--- src/rtl/tow_pkg.sv ---
// Shared types and sizing helpers for the tug-of-war playfield.
package tow_pkg;

   typedef enum logic {PLAY, OUT} state_t;

   function automatic int center(input int n);
      return (n + 1) / 2;
   endfunction

   // Positions run 0..n+1, where 0 and n+1 are the two off-field exits.
   function automatic int pos_w(input int n);
      return $clog2(n + 2);
   endfunction

endpackage

--- src/rtl/tow_playfield_key_pulse.sv ---
// Button conditioner: 2-flop synchronizer, history flop and registered rise pulse.
module key_pulse (
   input  logic Clock,
   input  logic Reset,
   input  logic raw,
   output logic rise
);

   logic s1, s2, s3;

   // History resets high so a button held through reset never looks like a press.
   always_ff @(posedge Clock) begin
      if (Reset) begin
         s1   <= 1'b1;
         s2   <= 1'b1;
         s3   <= 1'b1;
         rise <= 1'b0;
      end else begin
         s1   <= raw;
         s2   <= s1;
         s3   <= s2;
         rise <= s2 & ~s3;
      end
   end

endmodule

--- src/rtl/tow_playfield.sv ---
// Tug-of-war playfield: conditions both buttons, moves the light and flags the exit.
module tow_playfield
   import tow_pkg::*;
#(
   parameter int NUM_LEDS = 9,
   parameter int CENTER   = center(NUM_LEDS)
) (
   input  logic                Clock,
   input  logic                Reset,
   input  logic                L_raw,
   input  logic                R_raw,
   output logic                L,
   output logic                R,
   output logic [NUM_LEDS-1:0] leds,
   output logic                done
);

   localparam int              PW       = pos_w(NUM_LEDS);
   localparam logic [PW-1:0]   POS_C    = PW'(CENTER);
   localparam logic [PW-1:0]   POS_LEFT = PW'(NUM_LEDS + 1);

   logic [1:0] raw, rise;
   logic       rise_l, rise_r;

   assign raw    = {L_raw, R_raw};
   assign rise_l = rise[1];
   assign rise_r = rise[0];

   for (genvar b = 0; b < 2; b++) begin : g_key
      key_pulse u_key (
         .Clock (Clock),
         .Reset (Reset),
         .raw   (raw[b]),
         .rise  (rise[b])
      );
   end

   state_t                state, state_n;
   logic [PW-1:0]         pos, pos_n;
   logic                  l_n, r_n, done_n;
   logic [NUM_LEDS-1:0]   leds_n;

   // The move uses the registered pulse, so leds keeps the pre-move position while L/R is high.
   always_comb begin
      state_n = state;
      pos_n   = pos;
      l_n     = 1'b0;
      r_n     = 1'b0;
      leds_n  = '0;
      if (state == PLAY) begin
         if (L)
            pos_n = pos + 1'b1;
         else if (R)
            pos_n = pos - 1'b1;
         if (pos_n == '0 || pos_n == POS_LEFT)
            state_n = OUT;
         if (state_n == PLAY) begin
            l_n = rise_l & ~rise_r;
            r_n = rise_r & ~rise_l;
         end
      end
      for (int i = 0; i < NUM_LEDS; i++)
         leds_n[i] = (pos_n == PW'(i + 1));
      done_n = (state_n == OUT);
   end

   always_ff @(posedge Clock) begin
      if (Reset) begin
         state <= PLAY;
         pos   <= POS_C;
         L     <= 1'b0;
         R     <= 1'b0;
         leds  <= NUM_LEDS'(1) << (CENTER - 1);
         done  <= 1'b0;
      end else begin
         state <= state_n;
         pos   <= pos_n;
         L     <= l_n;
         R     <= r_n;
         leds  <= leds_n;
         done  <= done_n;
      end
   end

endmodule

--- config.mk ---
export PLATFORM = asap7
export DESIGN_NAME = tow_playfield
export DESIGN_NICKNAME = d
export VERILOG_FILES = /design/src/rtl/tow_pkg.sv /design/src/rtl/tow_playfield_key_pulse.sv /design/src/rtl/tow_playfield.sv
export SDC_FILE = /design/constraint.sdc
export NUM_CORES = 1
export LEC_CHECK = 0
export ABC_AREA = 0
export BUFFER_PORTS_ARGS = -buffer_cell BUFx2_ASAP7_75t_R
export CAP_MARGIN = 10
export CORE_MARGIN = 2
export CORE_UTILIZATION = 47
export CORNER = BC
export CTS_CLUSTER_SIZE = 24
export DETAILED_ROUTE_END_ITERATION = 6
export HOLD_SLACK_MARGIN = 2.0
export PLACE_DENSITY_LB_ADDON = 0.2
export SETUP_SLACK_MARGIN = 30.0
export SLEW_MARGIN = 10
export SYNTH_ARGS = -nofsm -noshare
export SYNTH_HDL_FRONTEND = slang
export SYNTH_SLANG_ARGS = --single-unit
export TNS_END_PERCENT = 5
--- constraint.sdc ---
# times in ps, capacitances in fF
create_clock -name Clock -period 230 [get_ports Clock]
set_input_delay 11.5 -clock Clock [delete_from_list [all_inputs] [get_ports Clock]]
set_output_delay 11.5 -clock Clock [all_outputs]
set_load 0.5 [all_outputs]
==> impl_metrics.ini, run 1 <==
[clocking]
cts-root-buf = BUFx2
htree_num_levels = 1
clock_path_buffers = 2
cts_buffers = 3
clk_latency_ps = 36
clkSlewWorstSetupHoldPaths_ps = 28
post_cts_resize_count = 0
clkSinkCount = 24
cts_tree = built

[timing]
slew_viol_final = 0
setup_viol = 0
setup_tns_ps = 0
rsz0062_at_grt = false
post-route-min-period_ps = 192
slew_headroom = 0.729
setup_ws_ps = 37.6
tightest_slew_ps = 86.9
fmax_ghz = 5.20
finalHoldViolCount = 0
finalClockSkew_ps = 3.31
finalCritPeriodShare = 0.837

[route]
wl_m4_um = 25
drc = 0
route.antenna.remaining_nets = 0
wl_um = 278
viasPerCell = 5.54
wl_m2_um = 111
drtPass1Iterations = 2
top_layer_used = M5
dr.first_iter.drc_count = 19
m3_length_um = 133
vias = 1102
avgRoutedWirePerCell_um = 1.40

[logic_synthesis]
syn_avg_cell_area_sq_um = 0.127
synth-seq-area-share = 0.410
synth_area_leaders = DFFHQNx1 (41%), NAND2x1 (6.7%), AND2x2 (6.1%), AO21x1 (5.6%), AND3x1 (4.1%)
synthCells = 134
yosys.area.top_type = DFFHQNx1
netlist_area_sq_um = 17.1
synth_top_area_share = 0.410
synth_nets = 138
ys.warnings.count = 1
synth_seq_cells = 24
yosysUniqueCellTypes = 30

[critical_path]
regToRegEndpoint = leds[0]
worst_ep_arrival_time_ps = 232
endpoint = leds[0]
r2r_slack_ps = 38
critPathLaunch = L
reg2reg_depth = 5
crit_chain = AND2x2 -> AO32x1 -> AO32x2 -> OA211x2 -> AND2x4
path_depth = 5
end_kind = flop
r2r-start = L
start_kind = flop
slowest_delay_ps = 64
path_buf_inv = 0
worstSetupPathType = flop to flop
crit_required_ps = 269
crit_family = compound AO/OA/AOI/OAI gates
crit_slowest_cell = DFFHQNx1
critPathMaxFanout = 9

[floorplan]
rows = 21
core_sq_um = 33.7
pin_count = 16
die_w_um = 10.0
fp.dieH_um = 10.0
die_area_sq_um = 101
start_util = 0.507

[finish]
nFillCells = 184
seqCellArea_sq_um = 7.00
area_growth_pct = 16.5
layout_commonest_cell = BUFx2
multi_input_area_sq_um = 8.47
layout.nets = 163
layout_common_cells = BUFx2 (26), DFFHQNx1 (24), INVx1 (16), NAND2x1 (13), AND2x2 (12)
n_antenna_cell = 0
drive_above_1_share = 0.427

[global_route]
grt.overflow.total = 0
first_global_vias = 1060
grt_max_degree = 16
grt_pass1_wl_um = 460
grtUsageTotal = 0.0348

[placement]
dp_slack_ps = 36.6
place_congestion = 0.487
dp_hpwl_um = 212
portBuffers = 15

[power_and_ir_drop]
pwr_density_cell_mw_per_mm2 = 12200
leakage_nw = 13.5
ir_drop_mv = 3.59

[status]
outcome = finished clean

[hold_path]
hp-class = input port to flop

[job]
maxCapViolations = 0
==> worst reg2reg max path: cells and delay by family (launching register included) <==
kind	cells	stage delay [ps]
flops	1	64
simple gates	2	43
compound gates	3	90
==> logic make-up (layout without fill, tap and decap cells) <==
family	Yosys count	after routing	share of synthesized area
XOR/XNOR	5	5	0.0478
AND/OR/NAND/NOR	55	55	0.307
AO/OA/AOI/OAI	24	24	0.141
buffers and inverters	26	49	0.0939
flip-flops	24	24	0.410
==> worst min path at each step <==
| stage | start | to | cells after the start |
|---|---|---|---|
| global route | Reset | leds[4] | 4 |
| floorplan | Reset | leds[4] | 1 |
| detailed placement | L_raw | g_key[1].u_key.s1 | 2 |
| global placement | L_raw | g_key[1].u_key.s1 | 2 |
| finish | Reset | leds[4] | 4 |
| CTS | Reset | leds[4] | 3 |
==> through the flow <==
step | cell area, sq um | std cells | total power, W | util | hold WS (ps)
after floorplan | 17.1 | 134 | 0.000179 | - | 13.5
after global placement | 19.1 | 188 | 0.000182 | 0.567 | 27.5
after detailed placement | 19.1 | 188 | 0.000182 | 0.567 | 27.7
after CTS | 19.8 | 198 | 0.000242 | 0.588 | 2.47
after global routing | 19.9 | 199 | 0.000248 | 0.590 | 14.2
final | 19.9 | 199 | 0.000242 | 0.590 | 14.4
==> flip-flops by register name, summed over array words and instances (netlist names) <==
signal            cells
g_key.u_key.s3        2
L                     1
pos                   4
R                     1
g_key.u_key.s2        2
g_key.u_key.s1        2
state                 1
leds                  9
g_key.u_key.rise      2
==> routing by layer <==
layer / global-route usage / up-vias
M7: 0 / -
M6: 0 / 0
M5: 0.0104 / 0
M4: 0.0142 / 9
M3: 0.0708 / 44
M2: 0.0735 / 571
M1: - / 478
==> report_power, final <==
part           total (W)  switching (W)  internal (W)  leakage, nW
registers       0.000161     0.00000201      0.000159         3.64
logic          0.0000175     0.00000778    0.00000970         9.75
clock network  0.0000635      0.0000455     0.0000180        0.130
total           0.000242      0.0000553      0.000187         13.5
==> Yosys cell counts <==
cell	instances
BUFx3	1
OR3x1	1
AOI21x1	1
INVx2	2
XOR2x2	1
NOR3x1	2
NOR2x2	1
AO21x1	11
AND2x4	2
AO32x1	1
OR4x1	6
OA211x2	3
AO21x2	1
BUFx4f	1
XOR2x1	1
OR2x2	5
AND2x2	12
OA21x2	5
DFFHQNx1	24
AO32x2	1
XNOR2x2	3
INVx1	16
AND4x1	2
BUFx6f	2
AND3x1	8
NOR2x1	3
OAI21x1	1
INVx3	1
NAND2x1	13
BUFx2	3
==> what timing repair did <==
action                    in CTS  in global routing
setup buffers                  0                  0
hold buffers                   7                  1
hold endpoints to repair       4                  1
==> area by class of cell <==
cell class	instances	area share
well taps	42	0.0616
multi-input cells	84	0.426
repair buffers	27	0.105
flip-flops and latches	24	0.352
inverters	19	0.0447
clock buffers	3	0.0110
Note: power is estimated with default switching activity, not from simulation.
==> run 2, diff against run 1 <==
- clock period: 230 -> 170 ps (I/O delays scaled with it)
==> run 2 against run 1 <==
The run now ends with negative setup slack unresolved; register-to-register slack got worse by 39 ps; cell count grew 7.0%; power rose by 40%; worst setup slack got worse by 39 ps; via count rose by 5.8%; clock power rose by 48%; sequential share of layout area decreased by 2.8 points; first-iteration DRC count is 21% higher; core utilization is 5.4 points higher; wire length up 5.8%; cell area up 9.2%; critical endpoint is now L; largest cell class unchanged; largest power group unchanged; highest routed layer unchanged.
==> impl_metrics.ini, run 2 (same netlist as run 1, synthesis figures left out) <==
[status]
outcome = finished with violations
violations = negative setup slack

[critical_path]
critPathMaxFanout = 9
end_kind = flop
worst_ep_arrival_time_ps = 199
start_kind = flop
r2r_slack_ps = -2
crit_required_ps = 197
worstSetupPathType = flop to flop

[floorplan]
start_util = 0.507
die_w_um = 10.0
rows = 21
core_sq_um = 33.7
pin_count = 16
fp.dieH_um = 10.0
die_area_sq_um = 101

[global_route]
grtUsageTotal = 0.0365
grt_pass1_wl_um = 489
first_global_vias = 1117
grt.overflow.total = 0
grt_max_degree = 15

[finish]
layout_commonest_cell = BUFx2
largestRegisters = leds (9), pos (4)
largest_reg_flops = 9
fin_area_sq_um = 21.7
layout_common_cells = BUFx2 (25), DFFHQNx1 (22), INVx1 (15)
top_register = leds
n_antenna_cell = 0
drive_above_1_share = 0.509
area_growth_pct = 27.2
layout.nets = 176

[placement]
portBuffers = 15
place_congestion = 0.500
dpl_cell_area_sq_um = 20.4
dp_hpwl_um = 231

[power_and_ir_drop]
total_power_w = 0.000339
leakage_nw = 16.2
pwr_density_cell_mw_per_mm2 = 15600
ir_drop_mv = 6.34

[clocking]
clk_latency_ps = 36
cts-root-buf = BUFx2
htree_num_levels = 1
clock_path_buffers = 2
clkSinkCount = 24
cts_tree = built
clkSlewWorstSetupHoldPaths_ps = 30
cts_buffers = 3

[route]
route.antenna.remaining_nets = 0
avgRoutedWirePerCell_um = 1.38
vias = 1166
drc = 0
wl_um = 294
viasPerCell = 5.47
drtPass1Iterations = 3
dr.first_iter.drc_count = 23

[job]
maxCapViolations = 0

[timing]
tightest_slew_ps = 42.4
finalClockSkew_ps = 2.86
finalHoldViolCount = 0
setup_viol = 3
fmax_ghz = 5.82
slew_headroom = 0.868
slew_viol_final = 0
finalCritPeriodShare = 1.01
setup_ws_ps = -1.83
post-route-min-period_ps = 172
rsz0062_at_grt = true

[hold_path]
hp-class = input port to flop
run 2: layout make-up:
| cell class | instances | area (sq um) |
|---|---|---|
| multi-input combinational | 84 | 8.72 |
| inverter | 19 | 0.919 |
| clock inverter | 1 | 0.0729 |
| fill | 177 | 12.0 |
| sequential | 24 | 7.03 |
| timing repair buffer | 40 | 3.53 |
| clock buffer | 3 | 0.219 |
| tap | 42 | 1.22 |
run 2: repair_timing:
action | 4_1_cts | 5_1_grt
pin swaps | 9 | 10
setup buffers | 0 | 1
setup endpoints to repair | 16 | 17
gates resized for setup | 4 | 4
endpoints found under the hold margin | 5 | 0
hold buffers | 8 | 0
run 2: metrics by stage:
step	setup TNS, ps	worst slack (ps)	cells	hold WS (ps)	utilization
after floorplan	-8.04	-3.77	134	10.5	-
after global placement	-4.98	-1.69	200	24.6	0.605
after detailed placement	-10.8	-3.07	200	24.6	0.605
after CTS	-2.99	-1.08	212	8.42	0.634
after global routing	-20.3	-5.86	213	8.16	0.645
final	-3.59	-1.83	213	8.79	0.645
run 2: per-layer routing:
metal  share of wire  track usage  wire, um  vias up
M7                 0            0         0        -
M2              0.43       0.0837       127      611
M4             0.068       0.0130        20        8
M3              0.47       0.0730       139       43
M1                 -            -         -      504
M6                 0            0         0        0
M5             0.017      0.00666         5        0
run 2: worst paths after layout:
path,depth (start not counted),from,end
setup / recovery,6,pos[1],L
hold / removal,4,Reset,R
setup reg to reg,6,pos[1],L
hold reg to reg,1,g_key[0].u_key.s1,g_key[0].u_key.s2
run 2: power by group:
group	total, W	internal [W]	switching, W
Combinational	0.0000273	0.0000152	0.0000121
Sequential	0.000218	0.000215	0.00000232
Clock	0.0000942	0.0000277	0.0000666
Total	0.000339	0.000258	0.0000810
run 2: worst max-delay path, stage by stage (launching register included):
cell and delay (ps):
DFFHQNx2 52, BUFx6f 20, XOR2x2 27, OR4x1 14, AOI21x1 10, OR3x1 26
NOR3x1 11
==> run 3, diff against run 2 <==
- SKIP_LAST_GASP: not set -> 1
- clock period: 170 -> 190 ps (I/O delays scaled with it)
==> run 3 against run 2 <==
The flow now finishes without violations; register-to-register slack gained 18 ps; clock skew grew 0.58 ps; combinational power down 14%; count of clock-buffer cells in the layout is the same; sequential power down 11%; fmax shrank 1.2%; critical path depth decreased by 1; first-iteration DRC count did not move; largest power group unchanged.
==> impl_metrics.ini, run 3 (same netlist as run 1, synthesis figures left out) <==
[critical_path]
worstSetupPathType = flop to flop
end_kind = flop
crit_family = compound AO/OA/AOI/OAI gates
crit_slowest_cell = DFFHQNx2
critPathMaxFanout = 7
slowest_delay_ps = 61
crit_chain = AND2x4 -> AO32x1 -> AO32x2 -> OA211x2 -> AND2x4
start_kind = flop
worst_ep_arrival_time_ps = 215
crit_required_ps = 231
cp_common_cell = AND2x4
path_buf_inv = 0

[timing]
post-route-min-period_ps = 174
holdWs_ps = 9.98
finalCritPeriodShare = 0.915
finalClockSkew_ps = 3.45
fmax_ghz = 5.75
finalHoldViolCount = 0
tightest_slew_ps = 44.8
setup_viol = 0
slew_headroom = 0.860
slew_viol_final = 0
rsz0062_at_grt = true
setup_tns_ps = 0

[floorplan]
start_util = 0.507
rows = 21
fp.dieH_um = 10.0
pin_count = 16
die_area_sq_um = 101
core_sq_um = 33.7
die_w_um = 10.0

[finish]
seqCellArea_sq_um = 7.04
largest_reg_flops = 9
nFillCells = 183
stdcell_count = 210
n_antenna_cell = 0
drive_above_1_share = 0.488
layout_common_cells = BUFx2 (26), DFFHQNx1 (21), INVx1 (15), NAND2x1 (13), BUFx3 (12)
largestRegisters = leds (9), pos (4)
layout_commonest_cell = BUFx2
fin_area_sq_um = 21.0
multi_input_area_sq_um = 8.53
layout.nets = 173
top_register = leds
final_util = 0.624
area_growth_pct = 23.1

[power_and_ir_drop]
pwr_density_cell_mw_per_mm2 = 14500
leakage_nw = 15.2
ir_drop_mv = 5.29

[global_route]
grt_max_degree = 15
grt.overflow.total = 0
grtUsageTotal = 0.0357
first_global_vias = 1111
grt_pass1_wl_um = 475

[clocking]
clkSlewWorstSetupHoldPaths_ps = 32
clkSinkCount = 24
clk_latency_ps = 37
cts_tree = built
htree_num_levels = 1
cts-root-buf = BUFx2
clock_path_buffers = 2
cts_buffers = 3

[route]
wl_m2_um = 116
avgRoutedWirePerCell_um = 1.37
wl_um = 287
wl_m4_um = 24
drtPass1Iterations = 2
m3_length_um = 141
vias = 1175
top_layer_used = M5
route.antenna.remaining_nets = 0
viasPerCell = 5.60
drc = 0
dr.first_iter.drc_count = 23

[placement]
dpl_cell_area_sq_um = 19.7
portBuffers = 15
numPlacedInstances = 195
place_congestion = 0.478
dp_hpwl_um = 220

[job]
maxCapViolations = 0

[hold_path]
hp-class = input port to flop

[status]
outcome = finished clean
==> run 3: routing by layer <==
layer | global-route usage | vias to the layer above
M7 | 0 | -
M6 | 0 | 0
M1 | - | 500
M5 | 0.00666 | 0
M4 | 0.0142 | 6
M3 | 0.0742 | 54
M2 | 0.0776 | 615
==> run 3: area by class of cell <==
type,instances,share of cell area
inverter,19,0.0430
clock inverter,1,0.00347
timing repair buffer,37,0.144
tap,42,0.0583
multi-input combinational,84,0.406
sequential,24,0.335
clock buffer,3,0.0104
==> run 3: where the power goes <==
part | leakage (nW) | switching [W] | internal, W | total, W
Clock | 0.179 | 0.0000615 | 0.0000248 | 0.0000863
Sequential | 3.76 | 0.00000224 | 0.000193 | 0.000195
Combinational | 11.3 | 0.0000102 | 0.0000133 | 0.0000236
Total | 15.2 | 0.0000740 | 0.000231 | 0.000305
==> run 3: timing repair <==
action                                  4_1_cts  5_1_grt
endpoints found under the setup margin       15       15
resized for setup                             6        0
hold buffers                                  8        0
setup buffers                                 3        0
pin swaps                                     4        2
endpoints found under the hold margin         4        0
==> run 3: worst reg2reg max path, stage by stage, from the launching register on <==
cell and delay (ps):
DFFHQNx2 61, AND2x4 25, AO32x1 22, AO32x2 27, OA211x2 29, AND2x4 15
==> run 3: worst paths after layout <==
path | from | to | slack, ps | cells past startpoint
setup / recovery | L | leds[8] | 16 | 5
hold / removal | Reset | R | 10 | 4
setup reg to reg | L | leds[8] | 16 | 5
hold reg to reg | g_key[0].u_key.s1 | g_key[0].u_key.s2 | 32 | 1
==> run 3: metrics by stage <==
stage	worst slack [ps]	power, W
final	16.1	0.000305
after global routing	12.4	0.000311
after CTS	17.1	0.000305
after detailed placement	6.32	0.000222
after global placement	8.69	0.000222
after floorplan	16.2	0.000217
